==> src/rtl/adder_tree_seq.sv <==
// Sequencer for the 8-operand adder_tree: collects a group of operands, holds them
// on the tree for a settle window, then captures and returns the sum with valid/ready.
module adder_tree_seq #(
  parameter int WIDTH  = 7,
  parameter int SETTLE = 2
) (
  input  logic             clk,
  input  logic             rst,
  input  logic             in_valid,
  output logic             in_ready,
  input  logic [WIDTH-1:0] in_data,
  input  logic             in_last,
  input  logic             in_ci,
  output logic [WIDTH-1:0] op_a,
  output logic [WIDTH-1:0] op_b,
  output logic [WIDTH-1:0] op_c,
  output logic [WIDTH-1:0] op_d,
  output logic [WIDTH-1:0] op_e,
  output logic [WIDTH-1:0] op_f,
  output logic [WIDTH-1:0] op_g,
  output logic [WIDTH-1:0] op_h,
  output logic             tree_ci,
  input  logic [WIDTH-1:0] tree_s,
  input  logic             tree_co,
  output logic             out_valid,
  input  logic             out_ready,
  output logic [WIDTH-1:0] out_sum,
  output logic             out_co,
  output logic [3:0]       out_count
);

  typedef enum logic [1:0] {
    ST_COLLECT,
    ST_SETTLE,
    ST_HOLD
  } state_t;

  state_t                  state_q, state_d;
  logic [2:0]              cnt_q, cnt_d;
  logic [3:0]              timer_q, timer_d;
  logic [7:0][WIDTH-1:0]   slot_q, slot_d;
  logic                    tree_ci_q, tree_ci_d;
  logic [WIDTH-1:0]        out_sum_q, out_sum_d;
  logic                    out_co_q, out_co_d;
  logic [3:0]              out_count_q, out_count_d;
  logic                    out_valid_q, out_valid_d;

  always_comb begin
    state_d     = state_q;
    cnt_d       = cnt_q;
    timer_d     = timer_q;
    slot_d      = slot_q;
    tree_ci_d   = tree_ci_q;
    out_sum_d   = out_sum_q;
    out_co_d    = out_co_q;
    out_count_d = out_count_q;
    out_valid_d = out_valid_q;
    in_ready    = 1'b0;

    case (state_q)
      ST_COLLECT: begin
        in_ready = !rst;
        if (in_valid) begin
          slot_d[cnt_q] = in_data;
          cnt_d         = cnt_q + 3'd1;
          if (cnt_q == 3'd0) tree_ci_d = in_ci;
          if (cnt_q == 3'd7 || in_last) begin
            out_count_d = {1'b0, cnt_q} + 4'd1;
            timer_d     = 4'(SETTLE - 1);
            state_d     = ST_SETTLE;
          end
        end
      end
      ST_SETTLE: begin
        if (timer_q != 4'd0) begin
          timer_d = timer_q - 4'd1;
        end else begin
          out_sum_d   = tree_s;
          out_co_d    = tree_co;
          out_valid_d = 1'b1;
          state_d     = ST_HOLD;
        end
      end
      ST_HOLD: begin
        // Clearing the slots here is what makes short groups add zeros next time.
        if (out_ready) begin
          out_valid_d = 1'b0;
          slot_d      = '0;
          tree_ci_d   = 1'b0;
          cnt_d       = 3'd0;
          state_d     = ST_COLLECT;
        end
      end
      default: state_d = ST_COLLECT;
    endcase
  end

  always_ff @(posedge clk) begin
    if (rst) begin
      state_q     <= ST_COLLECT;
      cnt_q       <= 3'd0;
      timer_q     <= 4'd0;
      slot_q      <= '0;
      tree_ci_q   <= 1'b0;
      out_sum_q   <= '0;
      out_co_q    <= 1'b0;
      out_count_q <= 4'd0;
      out_valid_q <= 1'b0;
    end else begin
      state_q     <= state_d;
      cnt_q       <= cnt_d;
      timer_q     <= timer_d;
      slot_q      <= slot_d;
      tree_ci_q   <= tree_ci_d;
      out_sum_q   <= out_sum_d;
      out_co_q    <= out_co_d;
      out_count_q <= out_count_d;
      out_valid_q <= out_valid_d;
    end
  end

  assign op_a      = slot_q[0];
  assign op_b      = slot_q[1];
  assign op_c      = slot_q[2];
  assign op_d      = slot_q[3];
  assign op_e      = slot_q[4];
  assign op_f      = slot_q[5];
  assign op_g      = slot_q[6];
  assign op_h      = slot_q[7];
  assign tree_ci   = tree_ci_q;
  assign out_sum   = out_sum_q;
  assign out_co    = out_co_q;
  assign out_count = out_count_q;
  assign out_valid = out_valid_q;

endmodule

==> config.mk <==
export PLATFORM = ihp-sg13g2
export DESIGN_NAME = adder_tree_seq
export DESIGN_NICKNAME = d
export VERILOG_FILES = /design/src/rtl/adder_tree_seq.sv
export SDC_FILE = /design/constraint.sdc
export NUM_CORES = 1
export LEC_CHECK = 0
export BUFFER_PORTS_ARGS = -buffer_cell sg13g2_buf_2
export CORE_UTILIZATION = 23
export DETAILED_ROUTE_END_ITERATION = 7
export RECOVER_POWER = 100
export SLEW_MARGIN = 30
export SYNTH_ARGS = -nofsm -noshare
export SYNTH_HDL_FRONTEND = slang
export SYNTH_SLANG_ARGS = --single-unit
==> constraint.sdc <==
create_clock -name clk -period 0.9 [get_ports clk]
set_input_delay 0 -clock clk [delete_from_list [all_inputs] [get_ports clk]]
set_output_delay 0 -clock clk [all_outputs]
set_load 0.01 [all_outputs]
# Word-level counts from Yosys, hierarchy flattened
# Cells that the tools add are included.
# word_totals
ff_bits	79
latchBits	0
mem_bits_rw	0
mem_bits_ro	0
inputBits	21
wordCells	72
memories	0
# classes
add_sub_neg	3
multipliers	0
div	0
n_lt_le_gt_ge	2
eq_ne	9
shifts	0
mux	25
bitwise	1
reduce_logical	16
# op_table
op	n
$mux 56	2
$pmux 56 s2	1
$bwmux 56	1
$demux 7 s3	1
$mux 4	3
$ne 2x2->1 const B	6
$reduce_and 4->1	3
$reduce_and 3->1	3
$mux 2	4
$pmux 4 s2	1
$mux 7	1
$mux 3	2
$pmux 2 s3	1
$pmux 3 s2	1
$reduce_bool 2->1	3
$mux 1	5
$add 3x1->4 const B	1
$lt 3x4->1 const B	1
$pmux 1 s2	2
$reduce_bool 4->1	1
$sub 4x1->4 const B	1
$add 3x1->3 const B	1
$eq 3x3->1 const B	1
$ge 3x1->1 const B	1
other kinds (9)	9

# Logic depth before layout (Yosys ltp)
# Gate-level depths: netlist of the first run.
# logic_depth
word_depth	7
mapped_depth	6

# Least setup slack after synthesis of the first run
# No wires, ideal clock.
# synth_path
path_kind	reg2reg
startpoint	register cnt_q[0]
endpoint	register slot_q (netlist bit op_h[6])
arrival_ns	0.848
required_time_ns	0.774
setup_slack_ns	-0.074
path_stages_with_launch	6
n_path_buf	1
period_less_slack_ns	0.974
cell_sequence	dfrbpq_1 > buf_8 > nand3_1 > a221oi_1 > nand2b_1 > a21oi_1
# synth_via
elab_chain_cells	7
elab_cells_between_ends	8
classes_between	order compare: 2; mux: 5; reduce/logical: 1
# synth_lines
element	line	text
start, declared	39	logic [2:0] cnt_q, cnt_d;
start signal, assigned	111	cnt_q <= cnt_d;
$lt 3x4->1 (implied by the code) / $ge 3x1->1 (equally long branches)	64	slot_d[cnt_q] = in_data;
$logic_and 1x1->1 (implied by the code)	64	
$mux 7 (implied by the code)	64	
$demux 7 s3 (*)	64	
$bwmux 56 (*)	64	
$mux 56 (*)	63	if (in_valid) begin
$pmux 56 s2 (*)	60	case (state_q)
end signal, assigned	113	slot_q <= slot_d;
end, declared	41	logic [7:0][WIDTH-1:0] slot_q, slot_d;
# Mark *: on every way between the ends. The rest lies on a longest branch, timed or not. The select of a mux whose other input is x is not followed.
# A chain may end at the register's enable or synchronous reset.

# Worst setup path in the final report of the first run
# layout_path
startpoint	register state_q[1]
endpoint	register slot_q (netlist bit op_a[4])
# layout_via
elab_chain_cells	3
elab_cells_between_ends	7
classes_between	eq/ne: 3; mux: 1; reduce/logical: 3
# layout_lines
element	line	text
start, declared	38	state_t state_q, state_d;
start signal, assigned	110	state_q <= state_d;
$eq 2x2->1 / $logic_not 2->1 (equally long branches)	60	
$ne 2x2->1 (no line) / $reduce_bool 2->1 (equally long branches)	--	
$reduce_and 3->1 (no line)	--	
# Parallel ways exist; a longest one is shown, timed or not.

==> results.md, run 1 <==
- Number of global-route vias before repair: 3,839
- Violated checks: fanout limit, setup timing
- Yosys top cell area share: 0.563
- Worst slew pin tran: 265 ps
- Clk_skew: 5.53 ps
- Design area: 0.0103 sq mm
- Synth Instances: 404
- Synth Area per Inst: 17.0 sq um
- Die area: 0.0432 sq mm
- Clk pwr share: 0.412
- # diodes: 0
- Simple-gate share of the synthesized area: 0.225
- Max Cap Viol: 0
- DR pass1 iterations: 4
- Core box area: 0.0293 sq mm
- Min-delay src: in_last
- Fmax: 0.988 GHz
- Tapcells: 0
- Metal2 WL: 9670 um
- Post-synth top flop: dfrbpq_1
- Reg power frac: 0.497
- Multiplexer area fraction after synthesis: 0.00264
- Post-synthesis cell area: 0.00687 sq mm
- Hold path cells: 4
- Register area share after synthesis: 0.563
- Leak: 1240 nW
- Fin. max-slew vios: 0
- Fillcell total: 1,932
- Total track usage: 0.0564
- Combinational Power Share: 0.091
- Peak supply drop: 10.4 mV
- Commonest non-fill, non-tap cell in the layout: buf_1
- Final setup vio count: 71
- Worst Path Required: 1070 ps
- Share of cells above drive strength 1: 0.181
- Largest net degree at the start of global routing: 17
- Switching share of power: 0.175
- Metal4 wire length: 201 um
- Worst r2r src: state_q[1]$_SDFFE_PP0P_
- Multi-input gate area: 0.00282 sq mm
- Final worst slack: -113 ps
- Clock slew at reported path FFs: 30 ps
- CTS Sinks: 79
- Cell row count: 45
- Top Layer Used: Metal4
- Worst hold path endpoint: out_count[2]$_SDFFE_PP0P_
- Metal3 wire len: 8020 um
- Worst hold-check path type: input port to flip-flop
- Count of final hold-check violations: 0
- Min Tclk post-route: 1010 ps
- CTS Buf Count: 17
- Fin crit share: 1.13
- P per Cell Area: 962 mW/mm^2
- Nets: 698
- GPL Wtd Cong: 0.491
- Drt wl/cell: 25.9 um
- RR Endpoint: op_a[4]$_SDFFE_PP0P_
- Detailed placement HPWL: 13,300 um
- Post-route antenna net violation count: 0
- YS warnings: 1
- Register bit total from synthesis: 79
- Post-synthesis xor/xnor area fraction: 0.00211
- DR iter-0 viols: 156
- Crit path DAT: 1190 ps
- Synth area leaders: dfrbpq_1, a21oi_1, nand3_1
- # IOs: 92
- Final WL: 17,900 um
- Area leader, netlist: dfrbpq_1
- Slew headroom: 0.894
- Yosys cell types: 30
- Clock latency on the worst-skew pair: 300 ps
- CTS tree: done
- Reg-to-reg slack, setup: -110 ps
- Placed Area: 0.00882 sq mm
- RSZ-0062 raised after global routing: true
- DR DRC count: 0
- Setup TNS: -5010 ps
- H-tree lvl count: 4
- Starting Density: 0.234
- Overall power: 9.88 mW
- Via total after detailed routing: 3,628
- Complex-gate fraction of the synthesized area: 0.160
- Largest family of logic cells by synthesized area: simple AND/OR/NAND/NOR gates
- Int Power: 8.15 mW
- Antenna violations before repair: 0
- Crit start category: flip-flop
- First-pass GRT wire length: 26,700 um
- IO Port Bufs: 91
- GRT overflow: 0
- CTS Root Cell: buf_8
- Worst hold slack: 36.6 ps
- P&R area growth vs syn: 49.5%
- R2R depth: 5
- Critical Path Sink Type: flip-flop
- Most frequent cells in the layout: buf_1, tiehi, dfrbpq_1, a21oi_1, nand3_1
- Max-fanout violation count: 1
- Sequential Area: 0.00388 sq mm
- Switching power: 1.73 mW
- Crit Path Max Fanout: 8
- Post-place setup slack: -119 ps
- Setup CP Type: flip-flop to flip-flop
- Max clock buf depth: 2
- Die width: 208 um
- Vias per cell: 5.26
- Status: complete, but fails checks
- Die Ht: 208 um
[critical path: stages, from the launching register on]
cell and delay, ps:
dfrbpq_2 210, nand2b_2 170, a221oi_1 210, buf_2 160, nand2b_1 80, a21oi_1 60
[worst max-delay path by stage]
stage | from | endpoint | depth (start not counted)
2_1_floorplan | cnt_q[0]$_SDFFE_PP0P_ | op_h[6]$_SDFFE_PP0P_ | 5
3_3_place_gp | state_q[1]$_SDFFE_PP0P_ | op_a[1]$_SDFFE_PP0P_ | 5
3_5_place_dp | state_q[1]$_SDFFE_PP0P_ | op_c[5]$_SDFFE_PP0P_ | 5
4_1_cts | cnt_q[0]$_SDFFE_PP0P_ | op_d[5]$_SDFFE_PP0P_ | 6
5_1_grt | state_q[1]$_SDFFE_PP0P_ | op_a[5]$_SDFFE_PP0P_ | 5
6_report | state_q[1]$_SDFFE_PP0P_ | op_a[4]$_SDFFE_PP0P_ | 5
[state kept, by name (all words and copies together) (netlist names), 2 cells and up]
signal     count
op_a           7
op_b           7
op_c           7
op_d           7
op_e           7
op_f           7
op_g           7
op_h           7
out_sum        7
out_count      4
timer_q        4
cnt_q          3
state_q        2
[metrics by stage]
step / cells / util
after floorplan: 482 / -
after global placement: 627 / 0.301
after detailed placement: 627 / 0.301
after CTS: 685 / 0.346
after global routing: 690 / 0.350
final: 690 / 0.350
[Yosys cell counts (2+ instances only)]
master,instances
a21oi_1,79
a221oi_1,7
and2_1,7
and3_1,3
buf_1,16
buf_2,11
buf_4,2
buf_8,2
dfrbpq_1,79
inv_1,4
nand2_1,26
nand2b_1,40
nand3_1,60
nand3b_1,5
nor2_1,10
nor2b_1,5
nor3_1,7
nor4_1,2
o21ai_1,28
[metal layers]
layer   vias up  GRT usage
Metal5        -          0
Metal4        0   0.000308
Metal3       34     0.0924
Metal2     1626      0.137
Metal1     1968          -
[power by group through the flow]
stage | combinational (mW) | clock [mW] | sequential [mW]
after floorplan | 0.409 | 0 | 4.96
after global placement | 0.737 | 0 | 4.95
after detailed placement | 0.739 | 0 | 4.95
after CTS | 0.836 | 4.15 | 4.91
after global routing | 0.985 | 4.30 | 4.91
final | 0.899 | 4.07 | 4.91
[area by class of cell]
type	instances	area share
sequential	79	0.378
multi-input combinational	288	0.274
timing repair buffer	207	0.206
clock buffer	31	0.0828
tie	79	0.0558
inverter	5	0.00300
clock inverter	1	0.000530
[logic make-up (layout without fill, tap and decap cells)]
family                 Yosys count  after routing
XOR/XNOR                         1              1
AND/OR/NAND/NOR                170            170
multiplexers                     1              1
AO/OA/AOI/OAI                  116            116
flip-flops                      79             79
other                            1             79
buffers and inverters           36            244
[what timing repair did]
item / in CTS / in global routing
resized for setup: 21 / 32
setup buffers: 7 / 12
gates cloned: 0 / 0
hold endpoints to repair: 65 / 0
hold buffers: 19 / 0
endpoints found under the setup margin: 75 / 79
pin swaps: 13 / 39
Note: power is estimated with default switching activity, not from simulation.
==> run 2: changes to the inputs <==
--- a/config.mk
+++ b/config.mk
@@ -6,8 +6,9 @@
 export NUM_CORES = 1
 export LEC_CHECK = 0
 export BUFFER_PORTS_ARGS = -buffer_cell sg13g2_buf_2
-export CORE_UTILIZATION = 23
+export CORE_UTILIZATION = 49
 export DETAILED_ROUTE_END_ITERATION = 7
+export PLACE_DENSITY = 0.78
 export RECOVER_POWER = 100
 export SLEW_MARGIN = 30
 export SYNTH_ARGS = -nofsm -noshare
==> run 2 against run 1 <==
  * The run still ends with fanout limit, setup timing unresolved
  * First-iteration DRC count rose by 100%
  * Worst hold slack got worse by 0.89 ps
  * Utilization rose by 40 points
  * Sequential share of layout area rose by 1.1 points
  * Die area fell by 46%
  * Design area fell by 2.6%
==> results.md, run 2 (synthesized netlist as in run 1, its figures left out) <==
- First-pass GRT wire length: 26,100 um (-2.1%)
- Critical Path Sink Type: flip-flop
- Die width: 153 um (-26%)
- Multi-input gate area: 0.00296 sq mm (+5.0%)
- # IOs: 92 (unchanged)
- CP max stage delay: 210 ps (about the same)
- Worst hold-check path type: input port to flip-flop
- Clk_skew: 3.66 ps (-1.88 ps)
- Metal2 WL: 9080 um (-6.1%)
- H-tree lvl count: 4 (unchanged)
- Setup CP Type: flip-flop to flip-flop
- Sequential Area: 0.00388 sq mm (about the same)
- GPL Wtd Cong: 0.524 (+6.6%)
- CTS Sinks: 79 (unchanged)
- CTS Buf Count: 17 (unchanged)
- Worst hold slack: 35.7 ps (-0.888 ps)
- DR iter-0 viols: 318 (+100%)
- CTS tree: done
- Clk pwr share: 0.301 (-0.111)
- Final setup vio count: 73 (+2.8%)
- RSZ-0062 raised after global routing: true
- Design area: 0.0100 sq mm (-2.6%)
- Peak supply drop: 15.3 mV (+47%)
- Commonest non-fill, non-tap cell in the layout: buf_1
- Min Tclk post-route: 1060 ps (+45.9 ps)
- Switching share of power: 0.182 (+0.00674)
- Fmax: 0.945 GHz (-4.3%)
- Detailed placement HPWL: 12,000 um (-9.6%)
- Crit path DAT: 1270 ps (+80 ps)
- Final WL: 17,700 um (-0.92%)
- Share of cells above drive strength 1: 0.224 (+0.0428)
- Critical path's slowest cell: dfrbpq_2
- Metal4 wire length: 1340 um (+570%)
- Antenna violations before repair: 0 (unchanged)
- Slew headroom: 0.905 (+0.0101)
- IO Port Bufs: 91 (unchanged)
- GRT overflow: 0 (unchanged)
- Worst Path Required: 1110 ps (+40 ps)
- Max Cap Viol: 0 (unchanged)
- Most frequent cells in the layout: buf_1, tiehi, dfrbpq_1, nand3_1, a21oi_1
- DR pass1 iterations: 5 (+1)
- # diodes: 0 (unchanged)
- P&R area growth vs syn: 45.6%
- Metal3 wire len: 7280 um (-9.2%)
- Count of final hold-check violations: 0 (unchanged)
- Combinational Power Share: 0.109 (+0.018)
- Max-fanout violation count: 1 (unchanged)
- Crit Path Max Fanout: 8 (unchanged)
- Drt wl/cell: 25.6 um (-1.2%)
- Die area: 0.0235 sq mm (-46%)
- Leak: 279 nW (-78%)
- Violated checks: fanout limit, setup timing
- Fillcell total: 604 (-69%)
- P per Cell Area: 831 mW/mm^2 (-14%)
- CTS Root Cell: buf_4
- Fin. max-slew vios: 0 (unchanged)
- Status: complete, but fails checks
- Cell row count: 30 (-33%)
- Placed Area: 0.00875 sq mm (-0.78%)
- Via total after detailed routing: 4,015 (+11%)
- Clock slew at reported path FFs: 40 ps (about the same)
- Reg-to-reg slack, setup: -160 ps (-50 ps)
- DR DRC count: 0 (unchanged)
- Clock latency on the worst-skew pair: 340 ps (+40 ps)
- Final worst slack: -158 ps (-45.9 ps)
- Total track usage: 0.0983 (+0.0419)
- Crit path cell chain: nand2b_2 > a221oi_1 > buf_2 > nand2b_1 > a21oi_2
- Nets: 700 (+0.29%)
- Tapcells: 0 (unchanged)
- Max clock buf depth: 2 (unchanged)
- Crit start category: flip-flop
- Fin crit share: 1.18 (+0.0510)
- Starting Density: 0.513 (+0.279)
- Int Power: 6.80 mW (-17%)
- Switching power: 1.51 mW (-13%)
- Largest net degree at the start of global routing: 17 (unchanged)
- Number of global-route vias before repair: 3,844 (+0.13%)
- Reg power frac: 0.590 (+0.093)
- Die Ht: 153 um (-26%)
- Post-route antenna net violation count: 0 (unchanged)
- Core box area: 0.0134 sq mm (-54%)
- Worst slew pin tran: 239 ps (-25.4 ps)
- Vias per cell: 5.80 (+10%)
run 2: cell types whose count changed in the layout (fill, tap and decap cells not counted), sizes merged:
cell,change
buf,+1
dlygate4sd3,+1
run 2: repair_timing:
action                     in CTS  in global routing
pin swaps                      35                 47
gates cloned                    0                  0
setup buffers                   3                 11
hold endpoints to repair       75                  0
gates resized for setup        44                 43
setup endpoints to repair      77                 79
hold buffers                   20                  0
run 2: cell type report:
type / instances / share of cell area
Inverter: 5 / 0.00290
Clock buffer: 31 / 0.0494
Tie cell: 79 / 0.0573
Multi-Input combinational cell: 288 / 0.296
Clock inverter: 1 / 0.000544
Sequential cell: 79 / 0.388
Timing Repair Buffer: 209 / 0.206
run 2: metrics by stage:
step           TNS (ps)  power (mW)  setup slack, ps  cells  utilization
6_report          -7570        8.31             -158    692        0.747
5_1_grt          -11520        8.58             -219    692        0.747
4_1_cts           -4870        8.26             -111    681        0.733
3_5_place_dp      -4440        5.65             -112    626        0.653
3_3_place_gp      -2810        5.63            -77.4    626        0.653
2_1_floorplan      -812        5.37            -55.6    482            -
run 2: path summary, 6_finish.rpt:
kind	from	to	cells past startpoint
worst max-delay path	state_q[1]$_SDFFE_PP0P_	op_a[2]$_SDFFE_PP0P_	5
worst min-delay path	in_valid	cnt_q[2]$_SDFFE_PP0P_	4
worst max register to register	state_q[1]$_SDFFE_PP0P_	op_a[2]$_SDFFE_PP0P_	5
worst min register to register	op_d[2]$_SDFFE_PP0P_	op_d[2]$_SDFFE_PP0P_	2
run 2: worst max-delay path: cells and delay by family (launching register included):
family	cells	cell delay (ps)
AND/OR/NAND/NOR	2	290
buffers and inverters	1	160
AO/OA/AOI/OAI	2	270
flip-flops	1	210
run 2: power by group through the flow:
stage,sequential [mW],combinational [mW],clock [mW]
2_1_floorplan,4.96,0.409,0
3_3_place_gp,4.95,0.685,0
3_5_place_dp,4.95,0.699,0
4_1_cts,4.90,0.810,2.54
5_1_grt,4.91,0.972,2.70
6_report,4.90,0.904,2.50
run 2: per-layer routing:
| metal | share of wire | vias to the layer above | GRT usage |
|---|---|---|---|
| Metal2 | 0.51 | 1845 | 0.258 |
| Metal1 | - | 1967 | - |
| Metal3 | 0.41 | 198 | 0.145 |
| Metal5 | 0.0012 | - | 0 |
| Metal4 | 0.076 | 5 | 0.00426 |
==> run 3: changes to the inputs <==
--- a/config.mk
+++ b/config.mk
@@ -7,8 +7,9 @@
 export LEC_CHECK = 0
 export BUFFER_PORTS_ARGS = -buffer_cell sg13g2_buf_2
 export CORE_UTILIZATION = 49
+export CTS_CLUSTER_DIAMETER = 40
 export DETAILED_ROUTE_END_ITERATION = 7
-export PLACE_DENSITY = 0.78
+export PLACE_DENSITY_LB_ADDON = 0.12
 export RECOVER_POWER = 100
 export SLEW_MARGIN = 30
 export SYNTH_ARGS = -nofsm -noshare
==> run 3 against run 2 <==
  * Setup slack improved by 37 ps
  * Global-route usage shrank 0.48 points
  * Die area unchanged
  * Sequential power hardly changed
  * The run still ends with fanout limit, setup timing unresolved
  * Utilization decreased by 1.5 points
  * Largest cell class unchanged
==> results.md, run 3 (synthesized netlist as in run 1, its figures left out) <==
- Worst Path Required: 1120 ps (about the same)
- Total track usage: 0.0935 (-0.00484)
- Peak supply drop: 9.73 mV (-37%)
- Slew headroom: 0.907 (+0.00196)
- CTS tree: done
- Tapcells: 0 (unchanged)
- Critical Path Sink Type: flip-flop
- Min Tclk post-route: 1020 ps (-36.6 ps)
- Worst slew pin tran: 234 ps (-4.91 ps)
- Nets: 683 (-2.4%)
- P&R area growth vs syn: 42.6%
- DR pass1 iterations: 4 (-1)
- Reg-to-reg slack, setup: -120 ps (+40 ps)
- CP bufs+invs: 1 (unchanged)
- Core box area: 0.0134 sq mm (unchanged)
- Largest net degree at the start of global routing: 17 (unchanged)
- Post-route antenna net violation count: 0 (unchanged)
- Max-fanout violation count: 1 (unchanged)
- Min-delay src: in_valid
- Violated checks: fanout limit, setup timing
- Most frequent cells in the layout: buf_1, tiehi, dfrbpq_1, a21oi_1, nand3_1
- Setup CP Type: flip-flop to flip-flop
- Int Power: 6.78 mW (-0.36%)
- Final setup vio count: 73 (unchanged)
- Count of final hold-check violations: 0 (unchanged)
- Drt wl/cell: 23.9 um (-6.7%)
- CP top delay family: compound AO/OA/AOI/OAI gates
- Crit start category: flip-flop
- Metal4 wire length: 416 um (-69%)
- Fillcell total: 637 (+5.5%)
- Commonest non-fill, non-tap cell in the layout: buf_1
- Worst r2r src: state_q[1]$_SDFFE_PP0P_
- RR Endpoint: op_b[2]$_SDFFE_PP0P_
- Share of cells above drive strength 1: 0.200 (-0.0240)
- Max clock buf depth: 2 (unchanged)
- IO Port Bufs: 91 (unchanged)
- GRT overflow: 0 (unchanged)
- Final WL: 16,100 um (-9.0%)
- Final worst slack: -122 ps (+36.6 ps)
- DR DRC count: 0 (unchanged)
- Starting Density: 0.513 (unchanged)
- Clock latency on the worst-skew pair: 340 ps (about the same)
- Clock slew at reported path FFs: 40 ps (about the same)
- Clk pwr share: 0.302 (about the same)
- CTS Buf Count: 17 (unchanged)
- Combinational Power Share: 0.102 (-0.007)
- CP max stage delay: 210 ps (about the same)
- # diodes: 0 (unchanged)
- Status: complete, but fails checks
- RSZ-0062 raised after global routing: true
- Setup TNS: -5120 ps (+2440 ps)
- Fmax: 0.979 GHz (+3.6%)
- Leak: 283 nW (+1.4%)
- Fin util: 0.731 (-0.0153)
- P per Cell Area: 840 mW/mm^2 (+1.1%)
- Critical path depth: 5 (unchanged)
- Cell row count: 30 (unchanged)
- Crit Path Max Fanout: 7 (-1)
- Detailed placement HPWL: 11,600 um (-3.3%)
- GPL Wtd Cong: 0.510 (-2.7%)
- Metal2 WL: 9140 um (+0.57%)
- Die width: 153 um (unchanged)
- Number of global-route vias before repair: 3,812 (-0.83%)
- # IOs: 92 (unchanged)
- Crit path cell chain: nand2b_2 > a21o_2 > buf_2 > o21ai_1 > a21oi_1
- Fin. max-slew vios: 0 (unchanged)
- Metal3 wire len: 6580 um (-9.7%)
- Vias per cell: 5.52 (-4.9%)
- CTS Sinks: 79 (unchanged)
- Die area: 0.0235 sq mm (unchanged)
- Max Cap Viol: 0 (unchanged)
- Die Ht: 153 um (unchanged)
- CP Capture Point: op_b[2]$_SDFFE_PP0P_
- First-pass GRT wire length: 25,000 um (-4.5%)
- R2R depth: 5 (unchanged)
- H-tree lvl count: 4 (unchanged)
- Worst hold slack: 11.9 ps (-23.8 ps)
- Via total after detailed routing: 3,724 (-7.2%)
- DR iter-0 viols: 190 (-40%)
- Fin crit share: 1.14 (-0.0407)
- Crit path DAT: 1240 ps (-30 ps)
- Worst hold-check path type: input port to flip-flop
- Reg power frac: 0.596 (+0.006)
- CTS Root Cell: buf_4
- Critical Path Source: state_q[1]$_SDFFE_PP0P_
- Clk_skew: 3.81 ps (+0.154 ps)
- Antenna violations before repair: 0 (unchanged)
- Switching share of power: 0.177 (-0.00523)
- Overall power: 8.23 mW (-0.99%)
- Critical path's slowest cell: dfrbpq_2
- Switching power: 1.45 mW (-3.8%)
==> run 3: timing repair <==
action,CTS,global route
pin swaps,16,38
hold endpoints to repair,73,1
setup endpoints to repair,76,78
setup buffers,1,3
gates resized for setup,21,38
hold buffers,19,1
==> run 3: area by class of cell <==
type	instances	area, sq um	share of cell area
Multi-Input combinational cell	288	2890	0.295
Inverter	5	29.0	0.00296
Tie cell	79	573	0.0585
Timing Repair Buffer	192	1920	0.196
Clock buffer	31	494	0.0504
Clock inverter	1	5.44	0.000556
Sequential cell	79	3880	0.396
==> run 3: tightest hold or removal path: stages <==
cell,delay (ps)
buf_2,80
nand2_1,120
a21oi_2,70
nor3_2,40
==> run 3: worst min-delay path by stage <==
stage,to,cells after the start,slack (ps)
floorplan,out_co$_SDFFE_PP0P_,2,110
global placement,out_sum[1]$_SDFFE_PP0P_,3,170
detailed placement,out_sum[3]$_SDFFE_PP0P_,3,180
CTS,out_count[3]$_SDFFE_PP0P_,4,2
global route,state_q[0]$_SDFFE_PP0P_,4,7
finish,out_count[2]$_SDFFE_PP0P_,4,10
==> run 3: metal layers <==
layer   vias up  part of all wire  global-route usage
Metal5        -                 0                   0
Metal4        0             0.026                   0
Metal3       89              0.41               0.136
Metal2     1694              0.57               0.251
Metal1     1941                 -                   -
==> run 3: power groups by stage <==
stage / Clock, mW / Sequential (mW) / Combinational [mW]
2_1_floorplan: 0 / 4.96 / 0.409
3_3_place_gp: 0 / 4.95 / 0.714
3_5_place_dp: 0 / 4.95 / 0.724
4_1_cts: 2.51 / 4.90 / 0.799
5_1_grt: 2.67 / 4.90 / 0.919
6_report: 2.48 / 4.90 / 0.843
==> run 3: per-stage QoR <==
| step | std cells | worst slack [ps] | area, sq um |
|---|---|---|---|
| 2_1_floorplan | 482 | -55.6 | 7560 |
| 3_3_place_gp | 619 | -98.9 | 8790 |
| 3_5_place_dp | 619 | -101 | 8790 |
| 4_1_cts | 671 | -95.8 | 9700 |
| 5_1_grt | 675 | -168 | 9790 |
| 6_report | 675 | -122 | 9790 |
